### config.mk
export PLATFORM = asap7
export DESIGN_NAME = dnn_grid_feeder
export DESIGN_NICKNAME = d
export VERILOG_FILES = /design/src/rtl/dnn_pkg.sv /design/src/rtl/dnn_grid_buffer.sv /design/src/rtl/dnn_grid_feeder.sv
export SDC_FILE = /design/constraint.sdc
export NUM_CORES = 1
export LEC_CHECK = 0
export BUFFER_PORTS_ARGS = -buffer_cell BUFx2_ASAP7_75t_R
export CORE_UTILIZATION = 45
export CORNER = WC
export CTS_CLUSTER_DIAMETER = 8
export DETAILED_ROUTE_END_ITERATION = 12
export RECOVER_POWER = 25
export SKIP_CTS_REPAIR_TIMING = 1
export SLEW_MARGIN = 0
export SYNTH_ARGS = -nofsm -noshare
export SYNTH_HDL_FRONTEND = slang
export SYNTH_HIERARCHICAL = 1
export SYNTH_MINIMUM_KEEP_SIZE = 0
export SYNTH_SLANG_ARGS = --single-unit
### constraint.sdc
# times in ps, capacitances in fF
create_clock -name clk -period 1130 [get_ports clk]
set_input_delay 169.5 -clock clk [delete_from_list [all_inputs] [get_ports clk]]
set_output_delay 169.5 -clock clk [all_outputs]
set_load 2 [all_outputs]
### src/rtl/dnn_pkg.sv
// Shared DNN grid definitions: default geometry and the feeder FSM states.
package dnn_pkg;

    localparam int unsigned DNN_DATA_WIDTH = 8;
    localparam int unsigned DNN_ROW_NUM    = 8;
    localparam int unsigned DNN_COL_NUM    = 8;

    typedef enum logic [2:0] {
        LOAD     = 3'd0,
        WAIT_NN  = 3'd1,
        SEND     = 3'd2,
        WAIT_RES = 3'd3,
        RESULT   = 3'd4
    } feeder_state_t;

endpackage : dnn_pkg

### src/rtl/dnn_grid_buffer.sv
// ROW_NUM x COL_NUM pixel store: raster-index write, whole-column read.
module dnn_grid_buffer
    import dnn_pkg::*;
#(
    parameter int unsigned DATA_WIDTH = DNN_DATA_WIDTH,
    parameter int unsigned ROW_NUM    = DNN_ROW_NUM,
    parameter int unsigned COL_NUM    = DNN_COL_NUM,
    parameter int unsigned PIX_W      = $clog2(ROW_NUM * COL_NUM),
    parameter int unsigned COL_W      = $clog2(COL_NUM)
) (
    input  logic                  clk,
    input  logic                  wr_en,
    input  logic [PIX_W-1:0]      wr_idx,
    input  logic [DATA_WIDTH-1:0] wr_data,
    input  logic [COL_W-1:0]      rd_col,
    output logic [DATA_WIDTH-1:0] rd_data [ROW_NUM]
);

    logic [DATA_WIDTH-1:0] mem [ROW_NUM][COL_NUM];

    // Contents are don't-care after reset, so the array carries no reset.
    always_ff @(posedge clk) begin
        for (int r = 0; r < int'(ROW_NUM); r++) begin
            for (int c = 0; c < int'(COL_NUM); c++) begin
                if (wr_en && (wr_idx == PIX_W'(r * int'(COL_NUM) + c))) begin
                    mem[r][c] <= wr_data;
                end
            end
        end
    end

    always_comb begin
        for (int r = 0; r < int'(ROW_NUM); r++) begin
            rd_data[r] = mem[r][rd_col];
        end
    end

endmodule : dnn_grid_buffer

### src/rtl/dnn_grid_feeder.sv
// Buffers one raster-order 8x8 grid, bursts it column-wise into the DNN and
// returns the DNN's classification result over a valid/ready handshake.
module dnn_grid_feeder
    import dnn_pkg::*;
#(
    parameter int unsigned DATA_WIDTH = DNN_DATA_WIDTH,
    parameter int unsigned ROW_NUM    = DNN_ROW_NUM,
    parameter int unsigned COL_NUM    = DNN_COL_NUM
) (
    input  logic                  clk,
    input  logic                  rst,
    input  logic                  pixel_iv,
    input  logic [DATA_WIDTH-1:0] pixel_id,
    output logic                  pixel_or,
    output logic                  grid_ov,
    output logic [DATA_WIDTH-1:0] row_od [ROW_NUM],
    input  logic                  nn_occupied_i,
    input  logic                  nn_result_iv,
    input  logic [DATA_WIDTH-1:0] nn_result_id,
    output logic                  result_ov,
    output logic [DATA_WIDTH-1:0] result_od,
    input  logic                  result_ir,
    output logic                  busy_o
);

    localparam int unsigned PIX_W = $clog2(ROW_NUM * COL_NUM);
    localparam int unsigned COL_W = $clog2(COL_NUM);
    localparam logic [PIX_W-1:0] LAST_PIX = PIX_W'(ROW_NUM * COL_NUM - 1);
    localparam logic [COL_W-1:0] LAST_COL = COL_W'(COL_NUM - 1);

    feeder_state_t         state;
    logic [PIX_W-1:0]      pix_cnt;
    logic [COL_W-1:0]      col_cnt;
    logic [COL_W-1:0]      rd_col;
    logic                  wr_en;
    logic [DATA_WIDTH-1:0] col_data [ROW_NUM];

    // Ready is held low during reset even though the reset state is LOAD.
    assign pixel_or = (state == LOAD) && !rst;
    assign busy_o   = (state != LOAD);
    assign wr_en    = pixel_iv && pixel_or;
    // Read one column ahead so row_od can be registered with no bubble.
    assign rd_col   = (state == SEND) ? col_cnt + COL_W'(1) : '0;

    dnn_grid_buffer #(
        .DATA_WIDTH (DATA_WIDTH),
        .ROW_NUM    (ROW_NUM),
        .COL_NUM    (COL_NUM),
        .PIX_W      (PIX_W),
        .COL_W      (COL_W)
    ) u_buffer (
        .clk     (clk),
        .wr_en   (wr_en),
        .wr_idx  (pix_cnt),
        .wr_data (pixel_id),
        .rd_col  (rd_col),
        .rd_data (col_data)
    );

    always_ff @(posedge clk or posedge rst) begin
        if (rst) begin
            state     <= LOAD;
            pix_cnt   <= '0;
            col_cnt   <= '0;
            grid_ov   <= 1'b0;
            result_ov <= 1'b0;
            result_od <= '0;
            for (int r = 0; r < int'(ROW_NUM); r++) begin
                row_od[r] <= '0;
            end
        end else begin
            case (state)
                LOAD: begin
                    if (pixel_iv) begin
                        if (pix_cnt == LAST_PIX) begin
                            pix_cnt <= '0;
                            state   <= WAIT_NN;
                        end else begin
                            pix_cnt <= pix_cnt + PIX_W'(1);
                        end
                    end
                end
                WAIT_NN: begin
                    if (!nn_occupied_i) begin
                        state   <= SEND;
                        grid_ov <= 1'b1;
                        col_cnt <= '0;
                        row_od  <= col_data;
                    end
                end
                // Burst runs to completion regardless of nn_occupied_i.
                SEND: begin
                    if (col_cnt == LAST_COL) begin
                        state   <= WAIT_RES;
                        grid_ov <= 1'b0;
                        col_cnt <= '0;
                        for (int r = 0; r < int'(ROW_NUM); r++) begin
                            row_od[r] <= '0;
                        end
                    end else begin
                        col_cnt <= col_cnt + COL_W'(1);
                        row_od  <= col_data;
                    end
                end
                WAIT_RES: begin
                    if (nn_result_iv) begin
                        state     <= RESULT;
                        result_ov <= 1'b1;
                        result_od <= nn_result_id;
                    end
                end
                RESULT: begin
                    if (result_ir) begin
                        state     <= LOAD;
                        result_ov <= 1'b0;
                    end
                end
                default: begin
                    state <= LOAD;
                end
            endcase
        end
    end

endmodule : dnn_grid_feeder

==> flow_summary.yaml, run 1 <==
status:
  status: "finished with violations"
  violations: "max-slew violations"
placement:
  dpl.hpwl_um: 5610
  preCtsSetupSlack_ps: 318
  io_buffer_count: 97
  gp_congestion: 0.561
  postPlaceCellArea_sq_um: 404
  placed_cells: 3352
synth:
  syn-instance-count: 3140
  yosys-top-cells-count: "NAND2x1 (527), DFFHQNx1 (512), INVx1 (353), AO21x1 (302), OA211x2 (257)"
  syn_area_sq_um: 408
  synth-seq-cells: 598
  synth_cell_types: 34
  ys.flop_type: "DFFHQNx1"
  synth_async_sr_flop_share_pct: 14.4
  yosys.area.top_type: "DFFHQNx1"
  ys_seq_area_share_pct: 44.6
  avgSynthCellArea_sq_um: 0.130
  synth_area_leaders: "DFFHQNx1 (37%), NAND2x1 (11%), DFFASRHQNx1 (8.0%), OA211x2 (7.3%), AO21x1 (6.5%)"
  yosysWarnings: 33
  yosys.cell_count.top_type: "NAND2x1"
  synth_top_area_share_pct: 36.6
worst_setup_path:
  cp_top_family: "buffers and inverters"
  reg2reg_to: "row_od[35]"
  reg2reg_depth: 9
  cp_data_arrival_time_ps: 970
  end_kind: "register"
  critPathKind: "reg2reg"
  crit_chain: "INVx1 > AND3x1 > BUFx6f > BUFx5 > NAND2x1 > OA211x2 > OR4x1 > AND3x1 > AO21x2"
  crit_top_cell: "AND3x1"
  critPathBufInv: 3
  critPathLaunchType: "register"
  cpPeakStageDelay_ps: 138
  cp_slowest_cell: "BUFx5"
  reg2reg_slack_ps: 282
  cp.required_ps: 1252
  critPathMaxFanout: 90
  reg2reg_from: "state[1]"
floorplanning:
  initial_core_util_pct: 45.3
  coreArea_sq_um: 901
  num_rows: 111
  dieArea_sq_mm: 0.00103
  die_h_um: 32.1
  die_x_um: 32.1
  io_pins: 98
clocking:
  cts_root_buf: "BUFx8"
  cts_tree: "done"
  clock_latency_ps: 140
  cts_sinks: 598
  clock_path_buffers: 3
  path_clk_slew_ps: 23
  cts_buffers: 41
  htreeDepth: 2
layout:
  final_nets: 3139
  register_area_sq_um: 182
  final_cell_area_sq_um: 425
  layout-drive-gt1-share_pct: 25.7
  fin_cells: 3428
  insertedDiodeCount: 0
  post-route-util_pct: 47.1
  fillerInstances: 4474
  multi_input_area_sq_um: 183
  area_growth_pct: 4.10
route:
  route.detailed.drc: 0
  via_count: 27343
  drt-m2-wl_um: 3880
  dr_wl_m4_um: 759
  routed-wl-m3_um: 4380
  ant_nets: 0
  wl_per_cell_um: 2.68
  vias_per_cell: 7.98
  drt_iter0_drc: 649
  routed_wl_um: 9190
  dr.pass1.iters: 4
sta:
  min_period_over_period_pct: 75.0
  whs_ps: 63.6
  max_slew.worst_pin.slew_ps: 364
  clock.fmax_mhz: 1180
  max_slew_margin_pct: -13.8
  setup-tns-final_ps: 0
  hold_viol: 0
  maxSlewViolCount: 66
  fin_skew_ps: 13.4
  setup_ws_ps: 282
  rsz0062_at_grt: "false"
  final-setup-viol-count: 0
  period_minus_slack_ps: 848
worst_hold_path:
  hold_path_class: "in2reg"
  min_to: "result_od[2]"
  hold_depth: 2
  min_from: "nn_result_id[2]"
power:
  p_sw_share_pct: 31.3
  power_switching_uw: 677
  p_total_mw: 2.16
  power_frac_seq_pct: 43.5
  irDropWorstVdd_mv: 1.64
  pwr-share-comb_pct: 35.6
  clkPwrFrac_pct: 20.9
  p_per_area_mw_per_mm2: 5090
  leakage_nw: 5070
  intPower_mw: 1.48
global_route:
  grt_overflow: 0
  grt_pass1_vias: 24052
  grt_pass1_wl_um: 13700
  grt_util_all_layers_pct: 10.4
  grt_max_degree: 122
flow_run:
  cap_violations: 0
## worst reg2reg max path, stage delays in order (launching register included)
cell	delay [ps]
DFFASRHQNx1	133
INVx1	73
AND3x1	106
BUFx6f	118
BUFx5	175
NAND2x1	44
OA211x2	64
OR4x1	54
AND3x1	27
AO21x2	38
## placed cells by master (no fill, tap or decap), types with 3 or more instances in the layout
cell type / n
AND2x2: 15
AND2x4: 8
AND3x1: 214
AND4x1: 12
AO21x1: 302
AO21x2: 40
AOI21x1: 112
BUFx10: 3
BUFx16f: 38
BUFx2: 126
BUFx24: 5
BUFx3: 15
BUFx4f: 3
BUFx5: 9
BUFx8: 5
CKINVDCx5p33: 3
DFFASRHQNx1: 86
DFFHQNx1: 512
INVx1: 353
INVx2: 3
INVx6: 3
NAND2x1: 527
NOR2x1: 30
OA211x2: 257
OA21x2: 249
OAI21x1: 4
OR2x2: 3
OR3x1: 6
OR4x1: 82
OR5x1: 16
TIEHIx1: 86
XNOR2x2: 4
## final cells by class
type | instances | share of cell area [%]
Multi-Input combinational cell | 1886 | 43.1
Sequential cell | 598 | 42.8
Clock buffer | 57 | 3.87
Inverter | 356 | 3.71
Timing Repair Buffer | 148 | 2.70
Tap cell | 278 | 1.91
Clock inverter | 19 | 0.999
Tie cell | 86 | 0.885
## per-layer routing
metal	global-route usage (%)	vias to the layer above	share of wire (%)
M1	-	10343	-
M2	26.3	15436	42
M3	20.8	1428	48
M4	1.95	136	8.3
M5	1.44	0	1.8
M6	0	0	0
M7	0	-	0
## cells by family (layout without fill, tap and decap cells)
| logic type | Yosys count | count (layout) | synth area share, % |
|---|---|---|---|
| AND/OR/NAND/NOR | 916 | 916 | 20.3 |
| other | 1 | 86 | 0.0107 |
| AO/OA/AOI/OAI | 965 | 965 | 24.4 |
| XOR/XNOR | 5 | 5 | 0.196 |
| buffers and inverters | 655 | 580 | 10.5 |
| flip-flops | 598 | 598 | 44.6 |
## flip-flops by register name (all words and copies together) (netlist names)
name,flops
col_cnt,3
grid_ov,1
pix_cnt,6
result_od,8
result_ov,1
row_od,64
state,3
u_buffer/mem,512
## worst max-delay path by stage
stage | slack, ps | cells after the start | from | end
finish | 282 | 9 | state[1] | row_od[35]
global route | 268 | 9 | state[1] | row_od[35]
CTS | 308 | 9 | state[1] | row_od[46]
detailed placement | 318 | 9 | state[1] | row_od[35]
global placement | 332 | 9 | state[1] | row_od[42]
floorplan | 110 | 10 | rst | u_buffer/mem[1][133]
## power groups by stage
stage / Sequential (mW) / Combinational (mW) / Clock [mW]
after global placement: 0.957 / 0.762 / 0
final: 0.941 / 0.771 / 0.452
after detailed placement: 0.958 / 0.767 / 0
after global routing: 0.951 / 0.811 / 0.472
after CTS: 0.941 / 0.771 / 0.457
after floorplan: 0.947 / 0.683 / 0
Note: power is estimated with default switching activity, not from simulation.
==> run 2: changes to the inputs <==
--- a/config.mk
+++ b/config.mk
@@ -5,11 +5,13 @@
 export SDC_FILE = /design/constraint.sdc
 export NUM_CORES = 1
 export LEC_CHECK = 0
+export ABC_AREA = 1
 export BUFFER_PORTS_ARGS = -buffer_cell BUFx2_ASAP7_75t_R
 export CORE_UTILIZATION = 45
 export CORNER = WC
 export CTS_CLUSTER_DIAMETER = 8
 export DETAILED_ROUTE_END_ITERATION = 12
+export PLACE_DENSITY = 0.65
 export RECOVER_POWER = 25
 export SKIP_CTS_REPAIR_TIMING = 1
 export SLEW_MARGIN = 0
==> constraint.sdc (replaced) <==
# times in ps, capacitances in fF
create_clock -name clk -period 765 [get_ports clk]
set_input_delay 114.75 -clock clk [delete_from_list [all_inputs] [get_ports clk]]
set_output_delay 114.75 -clock clk [all_outputs]
set_load 2 [all_outputs]
==> run 2 against run 1 <==
The run still ends with max-slew violations unresolved. First-iteration DRC count decreased by 34%. Via count rose by 14%. Worst hold slack got worse by 42 ps. Sequential share of layout area shrank 6.7 points. Fmax increased by 19%. Power rose by 41%. Area after synthesis up 17%.
==> flow_summary.yaml, run 2 <==
worst_setup_path:
  cp-startpoint: "pix_cnt[3]"
  crit_end: "u_buffer/mem[0][161]"
  cp.required_ps: 884
  reg2reg_slack_ps: 51
  critPathMaxFanout: 20
  end_kind: "register"
  reg2reg_from: "pix_cnt[3]"
  critPathKind: "reg2reg"
  cp_data_arrival_time_ps: 833
  reg2reg_to: "u_buffer/mem[0][161]"
  reg2reg_depth: 6
  critPathLaunchType: "register"
sta:
  final-setup-viol-count: 0
  maxSlewViolCount: 97
  period_minus_slack_ps: 714
  min_period_over_period_pct: 93.3
  setup-tns-final_ps: 0
  max_slew_margin_pct: -108
  rsz0062_at_grt: "false"
  hold_viol: 0
  fin_skew_ps: 15.2
  clock.fmax_mhz: 1400
  max_slew.worst_pin.slew_ps: 667
  setup_ws_ps: 50.9
layout:
  layout-drive-gt1-share_pct: 12.3
  area_growth_pct: 5.21
  largest-register: "u_buffer/mem"
  insertedDiodeCount: 0
  final_nets: 3676
  fillerInstances: 5182
  largestRegisters: "u_buffer/mem x512, row_od x64, result_od x8"
  largest_register_ffs: 512
  final_cell_mix: "OAI21x1 (1146), INVx1 (568), DFFHQNx1 (512)"
  fin_cells: 3985
  layout_commonest_cell: "OAI21x1"
  post-route-util_pct: 47.8
status:
  violations: "max-slew violations"
  status: "finished with violations"
synth:
  synth_comb_area_leader: "compound AO/OA/AOI/OAI gates"
  synth_cell_types: 30
  synth_compound_area_share_pct: 40.2
  synth_area_leaders: "DFFHQNx1 (31%), OAI21x1 (28%), AOI21x1 (9.4%), DFFASRHQNx1 (6.8%), INVx1 (5.3%)"
  synthSimpleGateAreaFrac_pct: 11.0
  synth_top_area_share_pct: 31.2
  synth-seq-cells: 598
  yosys.area.top_type: "DFFHQNx1"
  yosysWarnings: 33
  ys_seq_area_share_pct: 38.0
  synth_xor_xnor_area_share_pct: 0.134
  syn-instance-count: 3614
  avgSynthCellArea_sq_um: 0.132
  synthAdderAreaFrac_pct: 0
  ys.flop_type: "DFFHQNx1"
  syn_area_sq_um: 479
  synth_async_sr_flop_share_pct: 14.4
  yosys.cell_count.top_type: "OAI21x1"
  yosys-top-cells-count: "OAI21x1 (1146), INVx1 (579), DFFHQNx1 (512), AOI21x1 (386), NAND2x1 (262)"
route:
  via_count: 31242
  wl_per_cell_um: 2.77
  ant_nets: 0
  routed-wl-m3_um: 5390
  drt-m2-wl_um: 4560
  route.detailed.drc: 0
  dr.pass1.iters: 4
  vias_per_cell: 7.84
  drt_iter0_drc: 430
  top_layer_used: "M5"
  dr_wl_m4_um: 882
  routed_wl_um: 11000
placement:
  preCtsSetupSlack_ps: 123
  placed_cells: 3905
  io_buffer_count: 97
  dpl.hpwl_um: 7340
  gp_congestion: 0.577
clocking:
  cts_tree: "done"
  clock_path_buffers: 3
  cts_sinks: 598
  cts_root_buf: "BUFx8"
  cts_buffers: 40
  clock_latency_ps: 140
  htreeDepth: 2
  path_clk_slew_ps: 25
floorplanning:
  die_h_um: 34.6
  num_rows: 120
  coreArea_sq_mm: 0.00106
  initial_core_util_pct: 45.4
  io_pins: 98
  die_x_um: 34.6
  dieArea_sq_mm: 0.00120
global_route:
  grt_overflow: 0
  grt_max_degree: 80
  grt_pass1_vias: 26924
  grt_pass1_wl_um: 16400
  grt_util_all_layers_pct: 11.0
power:
  p_per_area_mw_per_mm2: 6040
  p_total_mw: 3.04
  irDropWorstVdd_mv: 3.85
  leakage_nw: 6200
worst_hold_path:
  hold_depth: 3
  hold_path_class: "in2reg"
  min_from: "nn_occupied_i"
flow_run:
  cap_violations: 0
==> run 2: final cells by class <==
type	count	area, sq um	area share [%]
tie	86	3.76	0.747
tap	301	8.78	1.74
multi-input combinational	2121	245	48.7
clock buffer	56	15.0	2.99
sequential	598	182	36.1
clock inverter	16	3.72	0.738
inverter	604	27.6	5.48
timing repair buffer	203	17.7	3.50
==> run 2: worst min-delay path by stage <==
stage | endpoint | slack (ps)
floorplan | u_buffer/mem[1][192] | 78
global placement | u_buffer/mem[1][199] | 80
detailed placement | u_buffer/mem[1][199] | 81
CTS | result_od[0] | -6
global route | grid_ov | 10
finish | grid_ov | 22
==> run 2: per-layer routing <==
metal / global-route usage, % / up-vias
M1: - / 11731
M4: 2.27 / 130
M2: 27.8 / 17999
M5: 1.47 / 0
M7: 0 / -
M6: 0 / 0
M3: 22.1 / 1382
==> run 2: cell families after synthesis <==
| family | Yosys count |
|---|---|
| AO/OA/AOI/OAI | 1644 |
| XOR/XNOR | 4 |
| buffers and inverters | 894 |
| flip-flops | 598 |
| other | 1 |
| AND/OR/NAND/NOR | 473 |
==> run 2: metrics by stage <==
stage | cell area, sq um | hold slack (ps)
6_report | 504 | 21.7
5_1_grt | 504 | 10.3
4_1_cts | 504 | -6.16
3_5_place_dp | 485 | 81.2
3_3_place_gp | 485 | 80.4
2_1_floorplan | 483 | 78.4
==> run 2: power breakdown <==
part           total, mW  internal, mW  leakage (nW)  switching, mW
Combinational       1.46         0.467          4330          0.993
Clock              0.622         0.335           357          0.287
Sequential         0.955         0.897          1510         0.0564
==> run 2: worst max-delay path: stages (launching register included) <==
cell and delay [ps]:
DFFASRHQNx1 111, INVx1 76, NOR2x2 62, NAND2x1 203, INVx3 94, NAND2x1 109
OAI21x1 32
==> run 3: changes to the inputs <==
--- a/config.mk
+++ b/config.mk
@@ -5,7 +5,6 @@
 export SDC_FILE = /design/constraint.sdc
 export NUM_CORES = 1
 export LEC_CHECK = 0
-export ABC_AREA = 1
 export BUFFER_PORTS_ARGS = -buffer_cell BUFx2_ASAP7_75t_R
 export CORE_UTILIZATION = 45
 export CORNER = WC
==> run 3 against run 2 <==
The flow still finishes with violations (max-slew violations). Cell count is 13% lower. Non-clock buffer count is 25 lower. Global-route usage is 0.60 points lower. Critical path depth is 3 higher. Worst setup slack better by 32 ps. Worst hold slack worse by 7.3 ps. Flip-flop and latch count stayed put. Count of clock-buffer cells in the layout is 5 lower. Clock skew is 1.6 ps lower. Register-to-register slack better by 32 ps. Critical path type unchanged.
==> flow_summary.yaml, run 3 (same netlist as run 1, synthesis figures left out) <==
sta:
  setup_ws_ps: 82.9
  max_slew_margin_pct: -45.2
  final-setup-viol-count: 0
  clock.fmax_mhz: 1470
  min_period_over_period_pct: 89.2
  period_minus_slack_ps: 682
  maxSlewViolCount: 107
  rsz0062_at_grt: "false"
  setup-tns-final_ps: 0
  max_slew.worst_pin.slew_ps: 465
  fin_skew_ps: 13.6
  hold_viol: 0
floorplanning:
  die_x_um: 32.1
  coreArea_sq_um: 901
  initial_core_util_pct: 45.3
  io_pins: 98
  dieArea_sq_mm: 0.00103
  die_h_um: 32.1
  num_rows: 111
worst_setup_path:
  end_kind: "register"
  cp.required_ps: 884
  critPathLaunchType: "register"
  cp_data_arrival_time_ps: 801
  critPathKind: "reg2reg"
  critPathMaxFanout: 65
route:
  drt_iter0_drc: 647
  vias_per_cell: 8.04
  ant_nets: 0
  dr.pass1.iters: 4
  routed_wl_um: 9210
  via_count: 27777
  wl_per_cell_um: 2.67
  route.detailed.drc: 0
power:
  irDropWorstVdd_mv: 2.45
  p_total_mw: 3.18
  leakage_nw: 5160
  p_per_area_mw_per_mm2: 7430
clocking:
  cts_root_buf: "BUFx8"
  clock_path_buffers: 3
  cts_buffers: 41
  htreeDepth: 2
  cts_sinks: 598
  cts_tree: "done"
  path_clk_slew_ps: 22
  clock_latency_ps: 135
layout:
  largestRegisters: "u_buffer/mem x512, row_od x64, result_od x8"
  insertedDiodeCount: 0
  final_nets: 3169
  final_cell_mix: "NAND2x1 (527), DFFHQNx1 (512), INVx1 (353)"
  largest-register: "u_buffer/mem"
  fin_cells: 3455
  post-route-util_pct: 47.4
  largest_register_ffs: 512
  layout-drive-gt1-share_pct: 26.3
  area_growth_pct: 4.76
  layout_commonest_cell: "NAND2x1"
placement:
  gp_congestion: 0.562
  placed_cells: 3381
  io_buffer_count: 97
  dpl.hpwl_um: 5880
  preCtsSetupSlack_ps: 108
global_route:
  grt_pass1_vias: 24655
  grt_util_all_layers_pct: 10.4
  grt_overflow: 0
  grt_pass1_wl_um: 13900
  grt_max_degree: 66
status:
  violations: "max-slew violations"
  status: "finished with violations"
flow_run:
  cap_violations: 0
worst_hold_path:
  hold_path_class: "in2reg"
==> run 3: changes by cell type in the layout (fill, tap and decap cells not counted), moves of 40 or more <==
| cell | change |
|---|---|
| AND3x1 | +210 |
| AO21x1 | +256 |
| AO21x2 | +40 |
| AOI21x1 | -274 |
| AOI22x1 | -64 |
| INVx1 | -215 |
| NAND2x1 | +259 |
| NAND2x2 | -114 |
| NAND3x1 | -44 |
| OA211x2 | +257 |
| OA21x2 | +248 |
| OAI21x1 | -1142 |
| OR4x1 | +82 |
==> run 3: stage by stage <==
| step | cell area, sq um | hold WS, ps |
|---|---|---|
| after global placement | 408 | 88.9 |
| after floorplan | 412 | 84.1 |
| final | 428 | 14.4 |
| after CTS | 428 | -12.8 |
| after global routing | 428 | 2.17 |
| after detailed placement | 408 | 89.9 |
==> run 3: final cells by class <==
class                   instances  area, sq um
flip-flops and latches        598          182
well taps                     278         8.11
clock buffers                  51         14.8
inverters                     356         15.8
repair buffers                178         15.1
clock inverters                22         4.99
multi-input cells            1886          183
tie cells                      86         3.76
fillers                      4372          474
==> run 3: layer usage <==
| metal | vias up | track usage (%) | routed length, um |
|---|---|---|---|
| M4 | 150 | 1.98 | 789 |
| M6 | 0 | 0 | 0 |
| M7 | - | 0 | 0 |
| M5 | 0 | 1.67 | 189 |
| M2 | 15645 | 25.0 | 3640 |
| M1 | 10400 | - | - |
| M3 | 1582 | 21.8 | 4590 |
==> run 3: where the power goes <==
group	switching (mW)	internal [mW]	leakage, nW	total, mW
clock	0.290	0.339	369	0.630
combinational	0.549	0.606	2970	1.16
sequential	0.165	1.22	1820	1.39
total	1.00	2.17	5160	3.18
==> run 3: final timing paths <==
path	startpoint	to	slack [ps]	cells after the start
min in group asynchronous	rst	row_od[51]	65	3
worst max-delay path	state[0]	row_od[15]	83	9
worst min-delay path	nn_result_id[3]	result_od[3]	14	2
max in group asynchronous	rst	row_od[13]	243	5
worst max register to register	state[0]	row_od[15]	83	9
worst min register to register	result_ov	result_ov	89	1
==> run 3: critical path: stages, from the launching register on <==
cell and delay [ps]:
DFFASRHQNx1 116, AND2x2 57, AND3x1 86, BUFx5 83, BUFx6f 85, NAND2x1 26
OA211x2 62, OR4x1 60, AND3x1 26, AO21x2 37
